--- src/rtl/rv64g_reg_lock_tracker.sv ---
// Register scoreboard between launcher and execution units: per-register outstanding-write
// counters, jump interlock, and the lock vector fed back to the launcher.
package rv64g_pkg;
   localparam int NUM_REGS = 64;
endpackage

module rv64g_reg_lock_tracker #(
   parameter int NR  = rv64g_pkg::NUM_REGS,
   parameter int NWB = 2,
   parameter int CW  = 2
) (
   input  logic                          clk_i,
   input  logic                          rst_i,
   input  logic                          flush_i,
   input  logic                          launch_valid_i,
   output logic                          launch_ready_o,
   input  logic [$clog2(NR)-1:0]         launch_rd_i,
   input  logic                          launch_rd_we_i,
   input  logic                          launch_jump_i,
   output logic                          exec_valid_o,
   input  logic                          exec_ready_i,
   input  logic                          jump_resolve_i,
   input  logic [NWB-1:0]                wb_valid_i,
   input  logic [NWB-1:0][$clog2(NR)-1:0] wb_rd_i,
   output logic [NR-1:0]                 locks_o,
   output logic                          busy_o,
   output logic                          wb_err_o
);
   localparam int RW = $clog2(NR);
   // Wide enough for count+1 and down to -NWB without wrapping.
   localparam int SW = CW + $clog2(NWB + 1) + 1;

   logic [CW-1:0] r_cnt [NR];
   logic          r_jump_pending;
   logic          r_wb_err;

   logic [CW-1:0] w_cnt_next [NR];
   logic [NR-1:0] w_uflow;
   logic          w_sat;
   logic          w_block;
   logic          w_fire;

   function automatic logic [SW-1:0] wb_hits(input logic [NWB-1:0] v,
                                             input logic [NWB-1:0][RW-1:0] rd,
                                             input logic [RW-1:0] idx);
      logic [SW-1:0] n;
      n = '0;
      for (int p = 0; p < NWB; p++) begin
         if (v[p] && (rd[p] == idx)) n = n + SW'(1);
      end
      return n;
   endfunction

   assign w_sat   = launch_rd_we_i && (launch_rd_i != '0) && (r_cnt[launch_rd_i] == {CW{1'b1}});
   assign w_block = w_sat | r_jump_pending;

   assign exec_valid_o   = launch_valid_i & ~w_block;
   assign launch_ready_o = exec_ready_i & ~w_block;
   assign w_fire         = launch_valid_i & launch_ready_o;

   genvar gi;
   generate
      for (gi = 0; gi < NR; gi++) begin : g_reg
         if (gi == 0) begin : g_x0
            assign w_cnt_next[gi] = '0;
            assign w_uflow[gi]    = 1'b0;
            assign locks_o[gi]    = r_jump_pending;
         end else begin : g_track
            logic          w_inc;
            logic [SW-1:0] w_dec;
            logic [SW-1:0] w_up;
            assign w_inc = w_fire && launch_rd_we_i && (launch_rd_i == RW'(gi));
            assign w_dec = wb_hits(wb_valid_i, wb_rd_i, RW'(gi));
            assign w_up  = SW'(r_cnt[gi]) + SW'(w_inc);
            // Net delta of launch and writebacks; going negative clamps and flags an error.
            assign w_uflow[gi]    = (w_up < w_dec);
            assign w_cnt_next[gi] = w_uflow[gi] ? '0 : CW'(w_up - w_dec);
            assign locks_o[gi]    = (r_cnt[gi] != '0) | r_jump_pending;
         end
      end
   endgenerate

   always_ff @(posedge clk_i) begin
      if (rst_i) begin
         for (int i = 0; i < NR; i++) r_cnt[i] <= '0;
         r_jump_pending <= 1'b0;
         r_wb_err       <= 1'b0;
      end else if (flush_i) begin
         for (int i = 0; i < NR; i++) r_cnt[i] <= '0;
         r_jump_pending <= 1'b0;
      end else begin
         for (int i = 0; i < NR; i++) r_cnt[i] <= w_cnt_next[i];
         // A resolve only clears an already-pending jump; a newly fired jump stays pending.
         r_jump_pending <= (r_jump_pending & ~jump_resolve_i) | (w_fire & launch_jump_i);
         r_wb_err       <= r_wb_err | (|w_uflow);
      end
   end

   assign busy_o   = |locks_o;
   assign wb_err_o = r_wb_err;

endmodule

--- config.mk ---
export PLATFORM = asap7
export DESIGN_NAME = rv64g_reg_lock_tracker
export DESIGN_NICKNAME = d
export VERILOG_FILES = /design/src/rtl/rv64g_reg_lock_tracker.sv
export SDC_FILE = /design/constraint.sdc
export NUM_CORES = 1
export LEC_CHECK = 0
export BUFFER_PORTS_ARGS = -buffer_cell BUFx4_ASAP7_75t_R
export CAP_MARGIN = 20
export CORE_MARGIN = 1
export CORE_UTILIZATION = 59
export CORNER = TC
export DETAILED_ROUTE_END_ITERATION = 12
export PLACE_DENSITY_LB_ADDON = 0.2
export SLEW_MARGIN = 20
export SYNTH_ARGS = -nofsm -noshare
export SYNTH_HDL_FRONTEND = slang
export SYNTH_SLANG_ARGS = --single-unit
--- constraint.sdc ---
# times in ps, capacitances in fF
create_clock -name clk_i -period 2330 [get_ports clk_i]
set_input_delay 466 -clock clk_i [delete_from_list [all_inputs] [get_ports clk_i]]
set_output_delay 466 -clock clk_i [all_outputs]
set_load 1 [all_outputs]
==> flow_summary.ini, run 1 <==
[synth]
yosysWarnings = 1
synth_seq_cells = 128
yosys.area.top_type_share_pct = 19.0
yosysMostFrequentCell = INVx1
avgSynthCellArea_sq_um = 0.108
synthTopCellsByCount = INVx1, NAND2x1, AND3x1, AND2x2, DFFHQNx1
synth.top_cells.by_area = DFFHQNx1, NAND2x1, AND3x1
syn_area_sq_um = 197
yosysTopAreaCell = DFFHQNx1
synthDistinctLibCells = 39
syn-num-nets = 1915
synth_ff_type = DFFHQNx1
syn_inst = 1825
yosysSeqAreaShare_pct = 19.0
synthArstFlopShare_pct = 0

[critical_path]
rrSetupSlack_ps = 1561
crit_required_ps = 1864
r2r-end = wb_err_o
crit_type = in -> out
critPathMaxFanout = 71
reg2regPathDepth = 16
cp-end-kind = output pin
worstPathArrival_ps = 932
cp-start-kind = input pin
endpoint = launch_ready_o
reg2reg_from = r_cnt[37][0]
crit_start = launch_rd_i[1]

[sta]
max-slew-margin-rel_pct = 26.8
period_needed_ps = 1398
hold_viol = 0
tns_ps = 0
fin_crit_sh_pct = 60.0
rsz0062_at_grt = no
setup_viol = 0
fmax_ghz = 0.715
worst_clock_skew_ps = 6.57
drv_slew = 0
worstMarginPinSlew_ps = 234

[floorplan]
die_y_microns = 20.3
die_width_microns = 20.3
row_count = 67
ios = 96
dieArea_sq_um = 410
start_util_pct = 59.7
fp.coreArea_sq_um = 329

[finish]
multi_input_area_sq_um = 137
drive_gt1_share_pct = 28.2
seq_area_sq_um = 37.3
fillers = 1868
fin_area_sq_um = 209
nets = 1937
area_delta_synth_final_pct = 6.11
n_antenna_cell = 0

[drt]
vias = 17200
wl_m4_microns = 1090
avgViaCountPerCell = 8.63
drc = 0
wl_microns = 6140
wire_per_inst_microns = 3.08
wirelength_m2_microns = 1840
detail-route-antenna-nets = 0
m3_length_microns = 2930
drt-initial-drc-count = 662
firstDrtPassIters = 4

[place]
gp_congestion = 0.733
hpwlAfterDp_microns = 4830
portBuffers = 95
dpl_cell_area_sq_um = 203

[clock_network]
insertion_delay_ps = 89
cts-root-buf = BUFx4
hold_buffers = 0
cts_buffer_depth = 2
tritoncts.num_buffers = 17
clk_pin_slew_ps = 17
htreeDepth = 4
clock_sink_count = 128
cts_tree = built
post_cts_resized = 0
postCtsSetupBuffers = 0

[grt]
grt_pass1_wl_microns = 8710
grt_overflow = 0
track_usage_pct = 17.7
grt_pass1_vias = 14700
grt_max_degree = 72

[power_and_ir_drop]
leakagePower_nw = 223
power_density_mw_per_mm2 = 853
vdd.ir_drop.worst_v = 0.000424

[outcome]
status = completed

[run]
cap_violations = 0

[worst_hold_path]
hold_class = reg -> reg
-- logic make-up after synthesis --
logic type / share of synthesized area, %
buf+inv: 11.3
compound gates: 15.8
flops: 19.0
simple gates: 40.5
fa+ha+maj: 6.43
xor+xnor: 7.01
-- through the flow --
step           std cells  hold WS (ps)  setup WS [ps]  util (%)  total power, mW
2_1_floorplan       1825          64.2           1157         -           0.0920
3_3_place_gp        1962          67.2            960      61.5           0.0978
3_5_place_dp        1962          67.3            952      61.5           0.0980
4_1_cts             1994          68.3            952      63.4            0.177
5_1_grt             1994          71.0            930      63.4            0.180
6_report            1994          69.3            932      63.4            0.178
-- layout make-up --
cell class	count	area share [%]
clock inverters	7	0.307
flip-flops and latches	128	17.9
well taps	134	1.87
repair buffers	101	4.90
inverters	322	6.76
clock buffers	25	2.61
multi-input cells	1277	65.7
-- per-layer routing --
metal / vias to the layer above / global-route usage, % / share of wire [%]
M3: 1763 / 35.4 / 48
M1: 6055 / - / -
M4: 202 / 6.86 / 18
M6: 2 / 0.645 / 0.26
M2: 9167 / 38.3 / 30
M7: - / 0 / 0.065
M5: 12 / 5.54 / 4.3
-- placed cells by master (no fill, tap or decap), types with 3 or more instances in the layout --
cell type	n
INVx1	321
NAND2x1	229
AND3x1	184
AND2x2	146
DFFHQNx1	127
BUFx4	96
OR3x1	93
OA211x2	85
XNOR2x2	83
FAx1	62
OR4x1	57
AO21x1	48
AOI21x1	40
AND4x1	39
OR5x1	33
OAI21x1	27
OA21x2	23
OR2x2	22
AND5x1	18
BUFx10	18
NOR2x1	16
NAND3x1	13
AOI211x1	13
AO21x2	11
OA33x2	9
AO32x1	8
BUFx3	6
NOR3x1	4
AND3x4	3
XOR2x2	3
INVx3	3
BUFx4f	3
INVx5	3
BUFx24	3
-- state kept, by name, indices dropped and copies added (netlist names) --
signal          flops
wb_err_o            1
r_jump_pending      1
r_cnt             126
-- report_power, final --
part | leakage [nW] | internal, mW | switching [mW] | total, mW
logic | 186 | 0.0127 | 0.0170 | 0.0299
clock network | 8.97 | 0.0503 | 0.0312 | 0.0815
registers | 28.1 | 0.0659 | 0.000790 | 0.0667
total | 223 | 0.129 | 0.0490 | 0.178
-- worst min path at each step --
stage	startpoint	to	cells past startpoint	slack, ps
2_1_floorplan	wb_err_o	wb_err_o	2	64
3_3_place_gp	wb_err_o	wb_err_o	2	67
3_5_place_dp	wb_err_o	wb_err_o	2	67
4_1_cts	wb_err_o	wb_err_o	2	68
5_1_grt	wb_err_o	wb_err_o	2	71
6_report	wb_err_o	wb_err_o	2	69
-- critical path, cell delays in order --
cell and delay [ps]:
BUFx4 50, BUFx3 98, NAND2x1 20, OA211x2 44
OA33x2 41, AND2x2 22, AO21x1 25, OAI22x1 38
AND3x1 37, BUFx4 28
(Power assumes the default switching activity.)
==> run 2, diff against run 1 <==
Clock period 2330 ps to 1395 ps, I/O delays scaled along.
==> run 2 against run 1 <==
Net effect:
- non-clock buffer count rose by 1
- sequential power rose by 66%
- count of clock-buffer cells in the layout fell by 3
- highest routed layer unchanged
- die area did not move
- critical endpoint is now wb_err_o
- sequential share of layout area fell by 0.085 points
- combinational power rose by 69%
- via count fell by 0.46%
- first-iteration DRC count fell by 16%
- clock power rose by 67%
==> flow_summary.ini, run 2 (synthesized netlist as in run 1, its figures left out) <==
[sta]
whs_ps = 67.4
hold_viol = 0
tns_ps = 0
period_needed_ps = 1002
rsz0062_at_grt = no
fin_crit_sh_pct = 71.8
max-slew-margin-rel_pct = 21.5
fmax_ghz = 0.998
worst_clock_skew_ps = 8.08
drv_slew = 0
worstMarginPinSlew_ps = 251
setup_viol = 0

[finish]
fin_area_sq_um = 210
largest_reg_flops = 126
final_core_util_pct = 63.7
final_common_cell = INVx1
area_delta_synth_final_pct = 6.61
largest-register = r_cnt
final_cell_mix = INVx1, NAND2x1, AND3x1
drive_gt1_share_pct = 28.3
fillers = 1863
nets = 1938
n_antenna_cell = 0

[critical_path]
crit_start = launch_rd_i[0]
worstPathArrival_ps = 1079
reg2reg_from = r_cnt[37][0]
cp-end-kind = flip-flop
cp-start-kind = input pin
critPathMaxFanout = 41
crit_type = in -> reg
crit_required_ps = 1473

[floorplan]
row_count = 67
die_width_microns = 20.3
dieArea_sq_um = 410
fp.coreArea_sq_um = 329
ios = 96
die_y_microns = 20.3
start_util_pct = 59.7

[drt]
detail-route-antenna-nets = 0
vias = 17100
avgViaCountPerCell = 8.58
wl_microns = 6150
drt-initial-drc-count = 556
wirelength_m2_microns = 1780
wire_per_inst_microns = 3.08
wl_m4_microns = 1170
m3_length_microns = 2940
firstDrtPassIters = 4
drc = 0

[power_and_ir_drop]
power.switching_uw = 84.4
swShare_pct = 28.3
pwr-share-comb_pct = 17.0
leakagePower_nw = 224
power_density_mw_per_mm2 = 1420
seqPwrFrac_pct = 37.3
vdd.ir_drop.worst_v = 0.000743
clock_power_share_pct = 45.7
power.internal_uw = 213

[grt]
grt_pass1_wl_microns = 8730
grt_overflow = 0
track_usage_pct = 17.7
grt_pass1_vias = 14900
grt_max_degree = 100

[worst_hold_path]
hold_class = reg -> reg
min-delay-start = wb_err_o

[clock_network]
cts_buffer_depth = 2
clock_sink_count = 128
hold_buffers = 0
post_cts_resized = 0
postCtsSetupBuffers = 0
insertion_delay_ps = 90
cts-root-buf = BUFx4
clk_pin_slew_ps = 17
tritoncts.num_buffers = 17
cts_tree = built
htreeDepth = 4

[place]
hpwlAfterDp_microns = 4860
portBuffers = 95
dpl_cell_area_sq_um = 203
gp_congestion = 0.739

[outcome]
status = completed

[run]
cap_violations = 0
[run 2: changes by cell type in the layout (fill, tap and decap cells not counted)]
cell	delta
BUFx4f	-3
INVx5	+3
BUFx24	+2
BUFx3	-1
CKINVDCx5p33	+1
INVx3	-1
[run 2: routing by layer]
| layer | global-route usage (%) | part of all wire (%) | vias up |
|---|---|---|---|
| M4 | 9.04 | 19 | 246 |
| M2 | 37.0 | 29 | 9006 |
| M7 | 0.220 | 0.13 | - |
| M5 | 4.54 | 4.0 | 7 |
| M6 | 0.0154 | 0.081 | 2 |
| M1 | - | - | 6056 |
| M3 | 35.8 | 48 | 1805 |
[run 2: final cells by class]
type,count,area [sq um],area share [%]
Clock inverter,10,1.20,0.570
Clock buffer,22,5.09,2.43
Timing Repair Buffer,102,11.0,5.25
Multi-Input combinational cell,1277,137,65.4
Sequential cell,128,37.3,17.8
Tap cell,134,3.91,1.86
Inverter,322,14.1,6.72
[run 2: path summary, 6_finish.rpt]
check | slack (ps) | end | cells past startpoint
worst min register to register | 67 | wb_err_o | 2
worst min-delay path | 67 | wb_err_o | 2
worst max register to register | 639 | wb_err_o | 16
worst max-delay path | 393 | wb_err_o | 17
[run 2: stage by stage]
step | setup WS (ps) | power, mW | instances
after global routing | 396 | 0.301 | 1995
after detailed placement | 282 | 0.164 | 1961
after CTS | 365 | 0.295 | 1993
final | 393 | 0.298 | 1995
after global placement | 297 | 0.163 | 1961
after floorplan | 504 | 0.154 | 1825
[run 2: critical path, stage by stage]
cell and delay [ps]:
BUFx4 48, INVx2 67, OA211x2 68, OA21x2 25, OR5x1 47, AND3x1 22, OAI22x1 34, AND5x1 124
AND2x2 48, XNOR2x2 39, NAND2x1 16, FAx1 42, OR4x1 50, OR5x1 48, OR3x1 36, OR4x1 37
OA21x2 25
[run 2: power groups by stage]
| stage | combinational (mW) | sequential, mW | clock (mW) |
|---|---|---|---|
| 2_1_floorplan | 0.0391 | 0.114 | 0 |
| 6_report | 0.0505 | 0.111 | 0.136 |
| 3_5_place_dp | 0.0489 | 0.115 | 0 |
| 5_1_grt | 0.0516 | 0.111 | 0.138 |
| 3_3_place_gp | 0.0486 | 0.115 | 0 |
| 4_1_cts | 0.0490 | 0.111 | 0.135 |
==> run 3, diff against run 2 <==
Settings changed: CORE_UTILIZATION 59 to 56.
Clock period 1395 ps to 915 ps, I/O delays scaled along.
==> run 3 against run 2 <==
Net effect:
- sequential cell count unchanged
- die area up 4.8%
- global-route usage shrank 0.55 points
- setup slack worse by 310 ps
- cell count rose by 0.50%
- clock skew shrank 1.2 ps
- critical path type unchanged
- critical endpoint unchanged
- largest power group unchanged
==> flow_summary.ini, run 3 (synthesized netlist as in run 1, its figures left out) <==
[clock_network]
cts_tree = built
post_cts_resized = 0
insertion_delay_ps = 90
cts-root-buf = BUFx4
cts_buffer_depth = 2
tritoncts.num_buffers = 17
postCtsSetupBuffers = 0
clock_sink_count = 128
hold_buffers = 0
clk_pin_slew_ps = 16
htreeDepth = 4

[power_and_ir_drop]
leakagePower_nw = 223
vdd.ir_drop.worst_v = 0.00103
power_density_mw_per_mm2 = 2090

[sta]
worst_clock_skew_ps = 6.87
rsz0062_at_grt = no
setup_viol = 0
tns_ps = 0
worstMarginPinSlew_ps = 227
fmax_ghz = 1.21
max-slew-margin-rel_pct = 29.1
fin_crit_sh_pct = 90.4
drv_slew = 0
period_needed_ps = 827
hold_viol = 0

[critical_path]
crit_family = simple AND/OR/NAND/NOR gates
critical-path-max-stage-delay_ps = 85
worstPathCellList = BUFx4, INVx2, OA211x2, OA21x2, OR5x1, AND3x1, OAI22x1, AND5x1, AND2x2, XNOR2x2, NAND2x1, FAx1, OR4x1, OR5x1, OR3x1, OR4x1, OA21x2
rrSetupSlack_ps = 218
cp-start-kind = input pin
critPathMaxFanout = 35
worst_path_max_delay_cell = AND5x1
critical_path_buf_inv_count = 2
cp-end-kind = flip-flop
crit_required_ps = 992
crit_type = in -> reg
reg2regPathDepth = 16
r2r-end = wb_err_o
worstPathArrival_ps = 904
reg2reg_from = r_cnt[37][0]

[floorplan]
ios = 96
row_count = 69
start_util_pct = 56.5
fp.coreArea_sq_um = 348
die_width_microns = 20.7
die_y_microns = 20.7
dieArea_sq_um = 430

[drt]
wirelength_m2_microns = 1910
wl_microns = 6280
vias = 17300
wire_per_inst_microns = 3.13
drt-initial-drc-count = 573
wl_m4_microns = 1110
drc = 0
firstDrtPassIters = 6
detail-route-antenna-nets = 0
m3_length_microns = 2970
avgViaCountPerCell = 8.62

[finish]
nets = 1945
largest-register = r_cnt
drive_gt1_share_pct = 28.5
final_cell_mix = INVx1, NAND2x1, AND3x1
n_antenna_cell = 0
area_delta_synth_final_pct = 6.35
fillers = 1960
final_core_util_pct = 60.1
final_common_cell = INVx1
largest_reg_flops = 126

[worst_hold_path]
holdPathStages = 2
hold_path_end = wb_err_o
min-delay-start = wb_err_o
hold_class = reg -> reg

[place]
gp_congestion = 0.714
portBuffers = 95
hpwlAfterDp_microns = 5010

[outcome]
status = completed

[run]
cap_violations = 0

[grt]
track_usage_pct = 17.2
grt_pass1_vias = 14600
grt_pass1_wl_microns = 8850
grt_overflow = 0
grt_max_degree = 84
==> run 3: cell types whose count changed in the layout (fill, tap and decap cells not counted), moves of 2 or more <==
cell,change
INVx5,-2
BUFx6f,+4
BUFx3,+5
BUFx24,-3
INVx3,+2
BUFx4f,+2
==> run 3: worst register-to-register path: stages, from the launching register on <==
cell and delay [ps]:
DFFHQNx1 75, INVx1 26, OA211x2 39, OA33x2 37, OA211x2 39, OA21x2 21
OAI22x1 33, AND5x1 85, AND2x2 42, XNOR2x2 39, NAND2x1 16, FAx1 44
OR4x1 48, OR5x1 48, OR3x1 36, OR4x1 38, OA21x2 25
==> run 3: area by class of cell <==
| class | instances | area [sq um] | share of cell area [%] |
|---|---|---|---|
| Sequential cell | 128 | 37.3 | 17.9 |
| Clock buffer | 22 | 4.68 | 2.24 |
| Inverter | 322 | 14.1 | 6.74 |
| Clock inverter | 9 | 0.816 | 0.390 |
| Timing Repair Buffer | 109 | 11.2 | 5.33 |
| Tap cell | 138 | 4.02 | 1.92 |
| Multi-Input combinational cell | 1277 | 137 | 65.5 |
==> run 3: worst max path at each step <==
stage | startpoint | to | slack, ps | depth (start not counted)
5_1_grt | launch_rd_i[0] | wb_err_o | 91 | 17
2_1_floorplan | launch_rd_i[3] | wb_err_o | 120 | 18
3_3_place_gp | launch_rd_i[0] | wb_err_o | 39 | 17
4_1_cts | launch_rd_i[0] | wb_err_o | 117 | 17
3_5_place_dp | launch_rd_i[0] | wb_err_o | 34 | 17
6_report | launch_rd_i[0] | wb_err_o | 88 | 17
==> run 3: per-layer routing <==
metal  GRT usage [%]  vias up  part of all wire, %
M2              36.6     9161                   30
M5              5.05        9                  4.5
M1                 -     6068                    -
M7                 0        -                    0
M4              8.23      235                   18
M6                 0        0                 0.21
M3              34.2     1819                   47
==> run 3: power by group <==
group	leakage (nW)	switching, mW	internal (mW)
logic	187	0.0440	0.0324
clock network	8.01	0.0779	0.112
registers	28.1	0.00212	0.168
==> run 3: through the flow <==
step / cell area [sq um] / setup slack (ps) / hold slack [ps] / power (mW) / instances
4_1_cts: 209 / 117 / 68.5 / 0.434 / 2005
3_5_place_dp: 204 / 34.2 / 68.5 / 0.250 / 1974
6_report: 209 / 88.2 / 69.3 / 0.436 / 2005
3_3_place_gp: 204 / 39.4 / 68.7 / 0.250 / 1974
5_1_grt: 209 / 90.7 / 70.3 / 0.442 / 2005
2_1_floorplan: 197 / 120 / 64.2 / 0.234 / 1825
